<file path="src/rtl/ex_div_if.sv">
// Divider request/response bundle between EX and ex_div.
// EX drives operands, start_i and annul_i; the divider returns result_o, ready_o and busy_o.
interface ex_div_if #(
  parameter int DATA_W = 32
);
  logic                  signed_div_i;
  logic [DATA_W-1:0]     opdata1_i;
  logic [DATA_W-1:0]     opdata2_i;
  logic                  start_i;
  logic                  annul_i;
  logic [2*DATA_W-1:0]   result_o;
  logic                  ready_o;
  logic                  busy_o;

  modport master (
    output signed_div_i, opdata1_i, opdata2_i,
    output start_i, annul_i,
    input  result_o, ready_o, busy_o
  );

  modport slave (
    input  signed_div_i, opdata1_i, opdata2_i,
    input  start_i, annul_i,
    output result_o, ready_o, busy_o
  );
endinterface

</file>
<file path="src/rtl/ex_div.sv">
// EX-stage iterative radix-2 restoring divider for DIV/DIVU.
// Ports: clk, rst (sync active-low), bus (ex_div_if.slave):
//   signed_div_i, opdata1_i, opdata2_i, start_i, annul_i in;
//   result_o = {remainder, quotient}, ready_o, busy_o out.
// Optional: define DIV_OVERFLOW_EN to shortcut DIV 0x80000000 / -1.
module ex_div #(
  parameter int DATA_W = 32,
  parameter int CNT_W  = 6
) (
  input  logic       clk,
  input  logic       rst,
  ex_div_if.slave    bus
);

  typedef enum logic [1:0] {
    FREE,
    BYZERO,
    ON,
    END
  } state_e;

  state_e                state_q, state_d;
  logic [CNT_W-1:0]      cnt_q, cnt_d;
  logic [DATA_W-1:0]     rem_q, rem_d;
  logic [DATA_W-1:0]     quo_q, quo_d;
  logic [DATA_W-1:0]     dsr_q, dsr_d;
  logic                  negq_q, negq_d;
  logic                  negr_q, negr_d;
  logic [2*DATA_W-1:0]   result_q, result_d;
  logic                  ready_q, ready_d;
`ifdef DIV_OVERFLOW_EN
  logic                  ovf_q, ovf_d;
  logic                  is_ovf;
`endif

  logic                  op1_neg, op2_neg;
  logic [DATA_W-1:0]     abs1, abs2;
  logic [DATA_W:0]       shifted;
  logic [DATA_W+1:0]     sub;
  logic                  borrow;
  logic [DATA_W-1:0]     rem_nx, quo_nx;
  logic                  last;

  assign op1_neg = bus.signed_div_i & bus.opdata1_i[DATA_W-1];
  assign op2_neg = bus.signed_div_i & bus.opdata2_i[DATA_W-1];
  assign abs1    = op1_neg ? -bus.opdata1_i : bus.opdata1_i;
  assign abs2    = op2_neg ? -bus.opdata2_i : bus.opdata2_i;

`ifdef DIV_OVERFLOW_EN
  assign is_ovf = bus.signed_div_i
    && (bus.opdata1_i == {1'b1, {(DATA_W-1){1'b0}}})
    && (&bus.opdata2_i);
`endif

  // Partial remainder picks up the next dividend bit from the top of
  // quo_q; quotient bits fill quo_q from the bottom as it drains.
  assign shifted = {rem_q, quo_q[DATA_W-1]};
  assign sub     = {1'b0, shifted} - {2'b00, dsr_q};
  assign borrow  = sub[DATA_W+1];
  assign rem_nx  = borrow ? shifted[DATA_W-1:0] : sub[DATA_W-1:0];
  assign quo_nx  = {quo_q[DATA_W-2:0], ~borrow};
  assign last    = (cnt_q == CNT_W'(DATA_W-1));

  always_comb begin
    state_d  = state_q;
    cnt_d    = cnt_q;
    rem_d    = rem_q;
    quo_d    = quo_q;
    dsr_d    = dsr_q;
    negq_d   = negq_q;
    negr_d   = negr_q;
    result_d = result_q;
    ready_d  = ready_q;
`ifdef DIV_OVERFLOW_EN
    ovf_d    = ovf_q;
`endif
    unique case (state_q)
      FREE: begin
        if (bus.start_i && !bus.annul_i) begin
          if (bus.opdata2_i == '0) begin
            state_d = BYZERO;
`ifdef DIV_OVERFLOW_EN
            ovf_d   = 1'b0;
          end else if (is_ovf) begin
            state_d = BYZERO;
            ovf_d   = 1'b1;
`endif
          end else begin
            state_d = ON;
            cnt_d   = '0;
            rem_d   = '0;
            quo_d   = abs1;
            dsr_d   = abs2;
            negq_d  = op1_neg ^ op2_neg;
            negr_d  = op1_neg;
          end
        end
      end
      BYZERO: begin
        state_d  = END;
        ready_d  = 1'b1;
        result_d = '0;
`ifdef DIV_OVERFLOW_EN
        if (ovf_q)
          result_d = {{DATA_W{1'b0}},
                      1'b1, {(DATA_W-1){1'b0}}};
`endif
      end
      ON: begin
        if (bus.annul_i) begin
          state_d = FREE;
          ready_d = 1'b0;
        end else begin
          cnt_d = cnt_q + 1'b1;
          rem_d = rem_nx;
          quo_d = quo_nx;
          if (last) begin
            state_d  = END;
            ready_d  = 1'b1;
            result_d = {negr_q ? -rem_nx : rem_nx,
                        negq_q ? -quo_nx : quo_nx};
          end
        end
      end
      END: begin
        if (!bus.start_i) begin
          state_d = FREE;
          ready_d = 1'b0;
        end
      end
    endcase
  end

  always_ff @(posedge clk) begin
    if (!rst) begin
      state_q  <= FREE;
      cnt_q    <= '0;
      rem_q    <= '0;
      quo_q    <= '0;
      dsr_q    <= '0;
      negq_q   <= 1'b0;
      negr_q   <= 1'b0;
      result_q <= '0;
      ready_q  <= 1'b0;
`ifdef DIV_OVERFLOW_EN
      ovf_q    <= 1'b0;
`endif
    end else begin
      state_q  <= state_d;
      cnt_q    <= cnt_d;
      rem_q    <= rem_d;
      quo_q    <= quo_d;
      dsr_q    <= dsr_d;
      negq_q   <= negq_d;
      negr_q   <= negr_d;
      result_q <= result_d;
      ready_q  <= ready_d;
`ifdef DIV_OVERFLOW_EN
      ovf_q    <= ovf_d;
`endif
    end
  end

  assign bus.result_o = result_q;
  assign bus.ready_o  = ready_q;
  assign bus.busy_o   = (state_q != FREE);

endmodule

</file>
<file path="src/flat_wrapper.sv">
// flat-port wrapper written by rule: the top's interface ports become plain ports
module ex_div_flat 
#(
  parameter int DATA_W = 32,
  parameter int CNT_W  = 6
)
  (clk, rst, bus_signed_div_i, bus_opdata1_i, bus_opdata2_i, bus_start_i, bus_annul_i, bus_result_o, bus_ready_o, bus_busy_o);
  ex_div_if #(.DATA_W(DATA_W)) bus_i ();
  input  logic clk;
  input  logic rst;
  input wire logic [$bits(bus_i.signed_div_i)-1:0] bus_signed_div_i;
  input wire logic [$bits(bus_i.opdata1_i)-1:0] bus_opdata1_i;
  input wire logic [$bits(bus_i.opdata2_i)-1:0] bus_opdata2_i;
  input wire logic [$bits(bus_i.start_i)-1:0] bus_start_i;
  input wire logic [$bits(bus_i.annul_i)-1:0] bus_annul_i;
  output wire logic [$bits(bus_i.result_o)-1:0] bus_result_o;
  output wire logic [$bits(bus_i.ready_o)-1:0] bus_ready_o;
  output wire logic [$bits(bus_i.busy_o)-1:0] bus_busy_o;
  assign bus_i.signed_div_i = bus_signed_div_i;
  assign bus_i.opdata1_i = bus_opdata1_i;
  assign bus_i.opdata2_i = bus_opdata2_i;
  assign bus_i.start_i = bus_start_i;
  assign bus_i.annul_i = bus_annul_i;
  assign bus_result_o = bus_i.result_o;
  assign bus_ready_o = bus_i.ready_o;
  assign bus_busy_o = bus_i.busy_o;
  ex_div #(.DATA_W(DATA_W), .CNT_W(CNT_W)) u_core (.clk(clk), .rst(rst), .bus(bus_i));
endmodule
</file>
<file path="config.mk">
export PLATFORM = asap7
export DESIGN_NAME = ex_div_flat
export DESIGN_NICKNAME = d
export VERILOG_FILES = /design/src/rtl/ex_div_if.sv /design/src/rtl/ex_div.sv /design/src/flat_wrapper.sv
export SDC_FILE = /design/constraint.sdc
export NUM_CORES = 1
export LEC_CHECK = 0
export BUFFER_PORTS_ARGS = -buffer_cell BUFx2_ASAP7_75t_R
export CAP_MARGIN = 10
export CELL_PAD_IN_SITES_DETAIL_PLACEMENT = 1
export CELL_PAD_IN_SITES_GLOBAL_PLACEMENT = 2
export CORE_ASPECT_RATIO = 2
export CORE_MARGIN = 1
export CORE_UTILIZATION = 40
export CORNER = TC
export CTS_CLUSTER_SIZE = 12
export DETAILED_ROUTE_END_ITERATION = 16
export PLACE_DENSITY = 0.84
export SLEW_MARGIN = 30
export SYNTH_ARGS = -nofsm -noshare
export SYNTH_HDL_FRONTEND = slang
export SYNTH_SLANG_ARGS = --single-unit
</file>
<file path="constraint.sdc">
# times in ps, capacitances in fF
create_clock -name clk -period 1315 [get_ports clk]
set_input_delay 65.75 -clock clk [delete_from_list [all_inputs] [get_ports clk]]
set_output_delay 65.75 -clock clk [all_outputs]
set_load 2 [all_outputs]
</file>
==> metrics.yaml, run 1 <==
drv_cap: 0
netlist_area_sq_um: 196
grt_overflow: 0
yosysSeqAreaShare_pct: 25.4
area.sequential_sq_um: 49.9
endpoint_kind: "flop"
outcome: "finished, final reports clean"
max_slew.worst_pin.slew_ps: 212
async_reset_ff_share_pct: 0
fmax_mhz: 1390
grt_max_degree: 87
clock_skew_ps: 8.68
clkLatencyLatePin_ps: 83
finalNonFillerCells: 1896
tns_ps: 0
relSlewSlack_pct: 33.7
design.core.area_sq_um: 485
clk_pin_slew_ps: 14
multi_input_area_sq_um: 133
placedCellCount: 1862
cts_setup_buffers: 0
drc: 0
avgRoutedWirePerCell_um: 3.07
min-delay-start: "bus_signed_div_i"
syn_avg_cell_area_sq_um: 0.124
antenna_cells: 0
hold_ws_ps: 36.7
cts_root_buffer: "BUFx8"
clkSinkCount: 171
ys_ff_latch: 171
synthFlopType: "DFFHQNx1"
fillCellCount: 3142
dr_wl_m3_um: 3580
ant_nets: 0
start_kind: "flop"
holdPathStages: 3
p_leak_uw: 0.212
whs_endpoint: "u_core.negq_q$_SDFFE_PN0P_"
grt_pass1_vias: 14678
ys_warn_count: 1
r2r_end: "u_core.bus.result_o[61]$_SDFFE_PN0P_"
rsz0062_at_grt: "no"
area_delta_synth_final_pct: 9.84
ctsResizeCount: 0
io_pins: 135
grt_pass1_wl_um: 8420
synthCells: 1584
final_area_sq_um: 215
required_ps: 1389
fin_crit_ps: 720
finalHoldViolCount: 0
cts_tree: "done"
ir_worst_vdd_mv: 1.25
drv_slew: 0
power_density_mw_per_mm2: 2280
path_class: "flop to flop"
cts_made_buffers: 17
r2r-start: "u_core.dsr_q[24]$_SDFFE_PN0P_"
gp_congestion: 0.657
m2Wirelength_um: 1630
hp-class: "input port to flop"
dieArea_sq_um: 588
drt_iter0_drc: 322
path_max_fanout: 23
port_buffers: 134
dpl_cell_area_sq_um: 207
setup-violations-final: 0
viasPerCell: 7.91
cp_data_arrival_time_ps: 794
die_y_um: 33.3
wl_m4_um: 264
place_hpwl_um: 4670
routed_wl_um: 5820
r2r_cells: 14
gr-usage-all-layers_pct: 11.9
cts_max_level: 4
final_nets: 1723
die_w_um: 17.7
row_count: 115
crit_start: "u_core.dsr_q[24]$_SDFFE_PN0P_"
first_pass_iters: 4
fin_crit_sh_pct: 54.8
synth.distinct_cells: 37
r2r_slack_ps: 595
floorplan.initialDensity_pct: 40.4
hold_buffers: 0
drive_gt1_share_pct: 44.2
synth_nets: 1654
routed-via-count: 14998
cts_buffer_depth: 2
==> power breakdown <==
group | switching [uW] | internal, uW
registers | 10.6 | 162
logic | 62.6 | 62.3
clock network | 68.5 | 124
total | 142 | 348
==> layout by cell type (no fill, tap or decap), drive strengths merged, types with 32 or more instances in the layout <==
cell and count:
AND2 149, AND3 60, AND4 41, AO21 80, AO32 87, BUF 176, DFFHQN 171, INV 146
NAND2 97, OA21 82, OA211 85, OAI21 32, OR2 42, OR3 53, XNOR2 117, XOR2 52
==> cells in the mapped netlist, drive strengths merged, types with 52 or more instances <==
cell    instances  area [sq um]
DFFHQN        171          49.9
OA211          85          9.91
AO21           80          7.00
OR3            53          4.64
NAND2          97          8.49
XNOR2         117          18.8
OA21           82          8.37
AO32           87          10.1
XOR2           52          8.34
AND2          149          13.0
AND3           60          5.25
BUF            98          7.22
INV           143          6.25
==> flip-flops by register name, indices dropped and copies added, names as in the netlist <==
name and count:
u_core.bus.result_o 64, u_core.dsr_q 32, u_core.quo_q 32, u_core.rem_q 32, u_core.cnt_q 6, u_core.state_q 2
u_core.bus.ready_o 1, u_core.negq_q 1, u_core.negr_q 1
==> kinds of logic after synthesis <==
family,after synthesis,synth area share (%)
buffers and inverters,241,6.87
adders and majority gates,9,0.640
AOI/OAI and AO/OA,476,29.1
xor gates and xnor gates,169,13.8
and+or+nand+nor,518,24.1
DFF,171,25.4
==> layout make-up <==
cell class,instances,share of cell area [%]
repair buffers,148,5.37
clock inverters,4,0.271
multi-input cells,1172,61.6
well taps,230,3.12
inverters,143,2.91
clock buffers,28,3.55
flip-flops and latches,171,23.2
==> metal layers <==
layer	track usage, %	vias up	part of all wire (%)
M7	0	-	0
M6	0	0	0
M5	4.91	0	5.8
M4	2.08	146	4.5
M3	30.5	553	62
M2	18.6	8480	28
M1	-	5819	-
==> how the worst max path moves through the flow <==
| stage | endpoint | slack, ps | cells after the start |
|---|---|---|---|
| CTS | u_core.bus.result_o[56]$_SDFFE_PN0P_ | 600 | 14 |
| floorplan | u_core.rem_q[2]$_SDFFE_PN0P_ | 674 | 14 |
| global route | u_core.bus.result_o[63]$_SDFFE_PN0P_ | 584 | 14 |
| global placement | u_core.negq_q$_SDFFE_PN0P_ | 550 | 15 |
| finish | u_core.bus.result_o[61]$_SDFFE_PN0P_ | 595 | 14 |
| detailed placement | u_core.negq_q$_SDFFE_PN0P_ | 540 | 15 |
==> worst max-delay path: stages, from the launching register on <==
cell and delay [ps]:
DFFHQNx1 83, INVx1 41, NAND2x1 41, AND4x1 52
AO22x1 35, AO221x1 67, AO21x1 45, BUFx3 52
AND3x1 40, XNOR2x2 37, AND5x1 61, AND5x1 55
AO21x1 24, XOR2x2 27, AO32x1 30
==> stage by stage <==
stage	util [%]	total power (uW)	worst slack (ps)
global placement	42.5	299	550
detailed placement	42.6	301	540
CTS	44.3	491	600
floorplan	-	280	674
finish	44.4	490	595
global route	44.4	500	584
No activity file was read; power rests on OpenSTA's default activity.
==> run 2: changes to the inputs <==
- CORE_UTILIZATION: 40 -> 36
- PLACE_DENSITY: 0.84 -> 0.8
- clock period: 1315 -> 640 ps (I/O delays scaled with it)
==> run 2 against run 1 <==
Effect of this change: critical path depth grew 1; core utilization is 2.7 points lower; clock-buffer cell count decreased by 9; hold slack worse by 30 ps; register-to-register slack worse by 580 ps; critical path type unchanged; combinational power grew 120%; sequential power is 100% higher; first-iteration DRC count up 10%; largest power group unchanged; design area rose by 4.2%.
==> metrics.yaml, run 2 (same netlist as run 1, synthesis figures left out) <==
fmax_mhz: 1600  # was 1390 MHz
final_nets: 1808  # was 1,723
r2r_cells: 15  # was 14
floorplan.initialDensity_pct: 36.4  # was 40.4%
endpoint_kind: "flop"  # unchanged
design.core.area_sq_um: 538  # was 485 sq um
drv_slew: 0  # unchanged
drive_gt1_share_pct: 46.9  # was 44.2%
fin_crit_sh_pct: 97.9  # was 54.8%
path_max_fanout: 22  # was 23
avgRoutedWirePerCell_um: 3.08  # was 3.07 um
port_buffers: 134  # unchanged
row_count: 121  # was 115
grt_overflow: 0  # unchanged
grt_pass1_vias: 15337  # was 14,678
power_density_mw_per_mm2: 4470  # was 2280 mW/mm^2
drv_cap: 0  # unchanged
die_w_um: 18.5  # was 17.7 um
hp-class: "input port to flop"  # unchanged
post-place-ws_ps: 2.60  # was 540 ps
max_slew.worst_pin.slew_ps: 185  # was 212 ps
outcome: "finished, final reports clean"  # unchanged
required_ps: 713  # was 1389 ps
gr-usage-all-layers_pct: 11.2  # was 11.9%
path_class: "flop to flop"  # unchanged
final_common_cell: "DFFHQNx1"  # unchanged
swShare_pct: 31.9  # was 28.9%
grt_max_degree: 118  # was 87
p_int_uw: 682  # was 348 uW
clkLatencyLatePin_ps: 87  # was 83 ps
cp_slowest_cell: "DFFHQNx1"  # unchanged
ctsResizeCount: 0  # unchanged
worst_slack_ps: 13.4  # was 595 ps
fillCellCount: 3379  # was 3,142
first_pass_iters: 4  # unchanged
r2r-start: "u_core.rem_q[11]$_SDFFE_PN0P_"  # was u_core.dsr_q[24]$_SDFFE_PN0P_
holdPathStages: 4  # was 3
cts_root_buffer: "BUFx8"  # unchanged
pwr-share-clk_pct: 37.7  # was 39.3%
p_total_uw: 1000  # was 490 uW
setup-violations-final: 0  # unchanged
drc: 0  # unchanged
cts_buffer_depth: 2  # unchanged
crit_start: "u_core.rem_q[11]$_SDFFE_PN0P_"  # was u_core.dsr_q[24]$_SDFFE_PN0P_
ir_worst_vdd_mv: 2.64  # was 1.25 mV
layout_common_cells: "DFFHQNx1, AND2x2, BUFx2"  # was DFFHQNx1, AND2x2, INVx1
place_hpwl_um: 5050  # was 4670 um
hold_ws_ps: 6.82  # was 36.7 ps
start_kind: "flop"  # unchanged
finalHoldViolCount: 0  # unchanged
largest_reg_flops: 64  # unchanged
cts_made_buffers: 17  # unchanged
gp_congestion: 0.641  # was 0.657
antenna_cells: 0  # unchanged
routed_wl_um: 6140  # was 5820 um
p_seq_share_pct: 35.0  # was 35.2%
drt_iter0_drc: 355  # was 322
cts_max_level: 4  # unchanged
worst_path_largest_cell_delay_ps: 81  # was 83 ps
cts_tree: "done"  # unchanged
viasPerCell: 7.68  # was 7.91
grt_pass1_wl_um: 8810  # was 8420 um
fin_crit_ps: 627  # was 720 ps
clkSinkCount: 171  # unchanged
cp_cell_sequence: "XNOR2x2 -> AND2x2 -> AO32x1 -> AND2x2 -> OR4x1 -> AO21x1 -> BUFx6f -> AOI21x1 -> AND4x1 -> BUFx3 -> AO21x1 -> AND4x1 -> AO31x2 -> XNOR2x2 -> AO32x1"  # was INVx1 -> NAND2x1 -> AND4x1 -> AO22x1 -> AO221x1 -> AO21x1 -> BUFx3 -> AND3x1 -> XNOR2x2 -> AND5x1 -> AND5x1 -> AO21x1 -> XOR2x2 -> AO32x1
switching_power_uw: 320  # was 142 uW
p_comb_share_pct: 27.3  # was 25.5%
cp_data_arrival_time_ps: 699  # was 794 ps
ant_nets: 0  # unchanged
dieArea_sq_um: 647  # was 588 sq um
routed-via-count: 15298  # was 14,998
die_y_um: 35.0  # was 33.3 um
min-delay-start: "bus_opdata1_i[26]"  # was bus_signed_div_i
p_leak_uw: 0.226  # was 0.212 uW
tns_ps: 0  # unchanged
rsz0062_at_grt: "no"  # unchanged
area_delta_synth_final_pct: 14.4  # was 9.84%
clock_skew_ps: 12.3  # was 8.68 ps
clk_pin_slew_ps: 17  # was 14 ps
relSlewSlack_pct: 42.0  # was 33.7%
io_pins: 135  # unchanged
==> run 2: cell count changes in the layout (fill, tap and decap cells not counted), moves of 2 or more <==
cell and change:
BUFx6f +6, CKINVDCx6p67 +2, INVx5 +3, CKINVDCx5p33 +2, BUFx10 -2, BUFx2 +9, BUFx3 +66
==> run 2: stage by stage <==
step,std cells,cell area [sq um],util (%)
4_1_cts,1991,224,41.6
3_3_place_gp,1944,214,39.7
6_report,1993,224,41.7
5_1_grt,1993,224,41.7
3_5_place_dp,1946,214,39.7
2_1_floorplan,1584,196,-
==> run 2: routing by layer <==
layer	GRT usage, %	wire length (um)	share of wire, %
M7	0.487	31	0.51
M6	0.00962	1	0.016
M5	4.47	335	5.5
M4	1.71	204	3.3
M3	30.1	3900	64
M2	16.3	1660	27
==> run 2: final timing paths <==
check	endpoint	slack, ps
hold / removal	u_core.quo_q[26]$_SDFFE_PN0P_	7
hold reg to reg	u_core.bus.result_o[44]$_SDFFE_PN0P_	54
setup reg to reg	u_core.bus.result_o[63]$_SDFFE_PN0P_	13
setup / recovery	u_core.bus.result_o[63]$_SDFFE_PN0P_	13
==> run 2: area by class of cell <==
| cell class | instances | area, sq um | area share (%) |
|---|---|---|---|
| Clock buffer | 19 | 5.86 | 2.61 |
| Clock inverter | 13 | 3.27 | 1.46 |
| Inverter | 143 | 6.25 | 2.79 |
| Multi-Input combinational cell | 1172 | 133 | 59.1 |
| Sequential cell | 171 | 49.9 | 22.2 |
| Tap cell | 242 | 7.06 | 3.15 |
| Timing Repair Buffer | 233 | 19.3 | 8.61 |
==> run 2: worst max-delay path, delay by kind of cell, from the launching register on <==
| kind | cells | cell delay [ps] |
|---|---|---|
| compound gates | 6 | 191 |
| xor+xnor | 2 | 91 |
| buf+inv | 2 | 60 |
| flops | 1 | 81 |
| simple gates | 5 | 182 |
==> run 2: power by group through the flow <==
stage	sequential (uW)	clock [uW]	combinational (uW)
after floorplan	353	0	221
after global placement	361	0	268
after detailed placement	361	0	270
after CTS	352	380	273
after global routing	351	389	284
final	351	377	273
==> run 2: repair_timing <==
action / in CTS / in global routing
setup buffers: 0 / 0
hold endpoints to repair: 13 / 0
hold buffers: 13 / 0
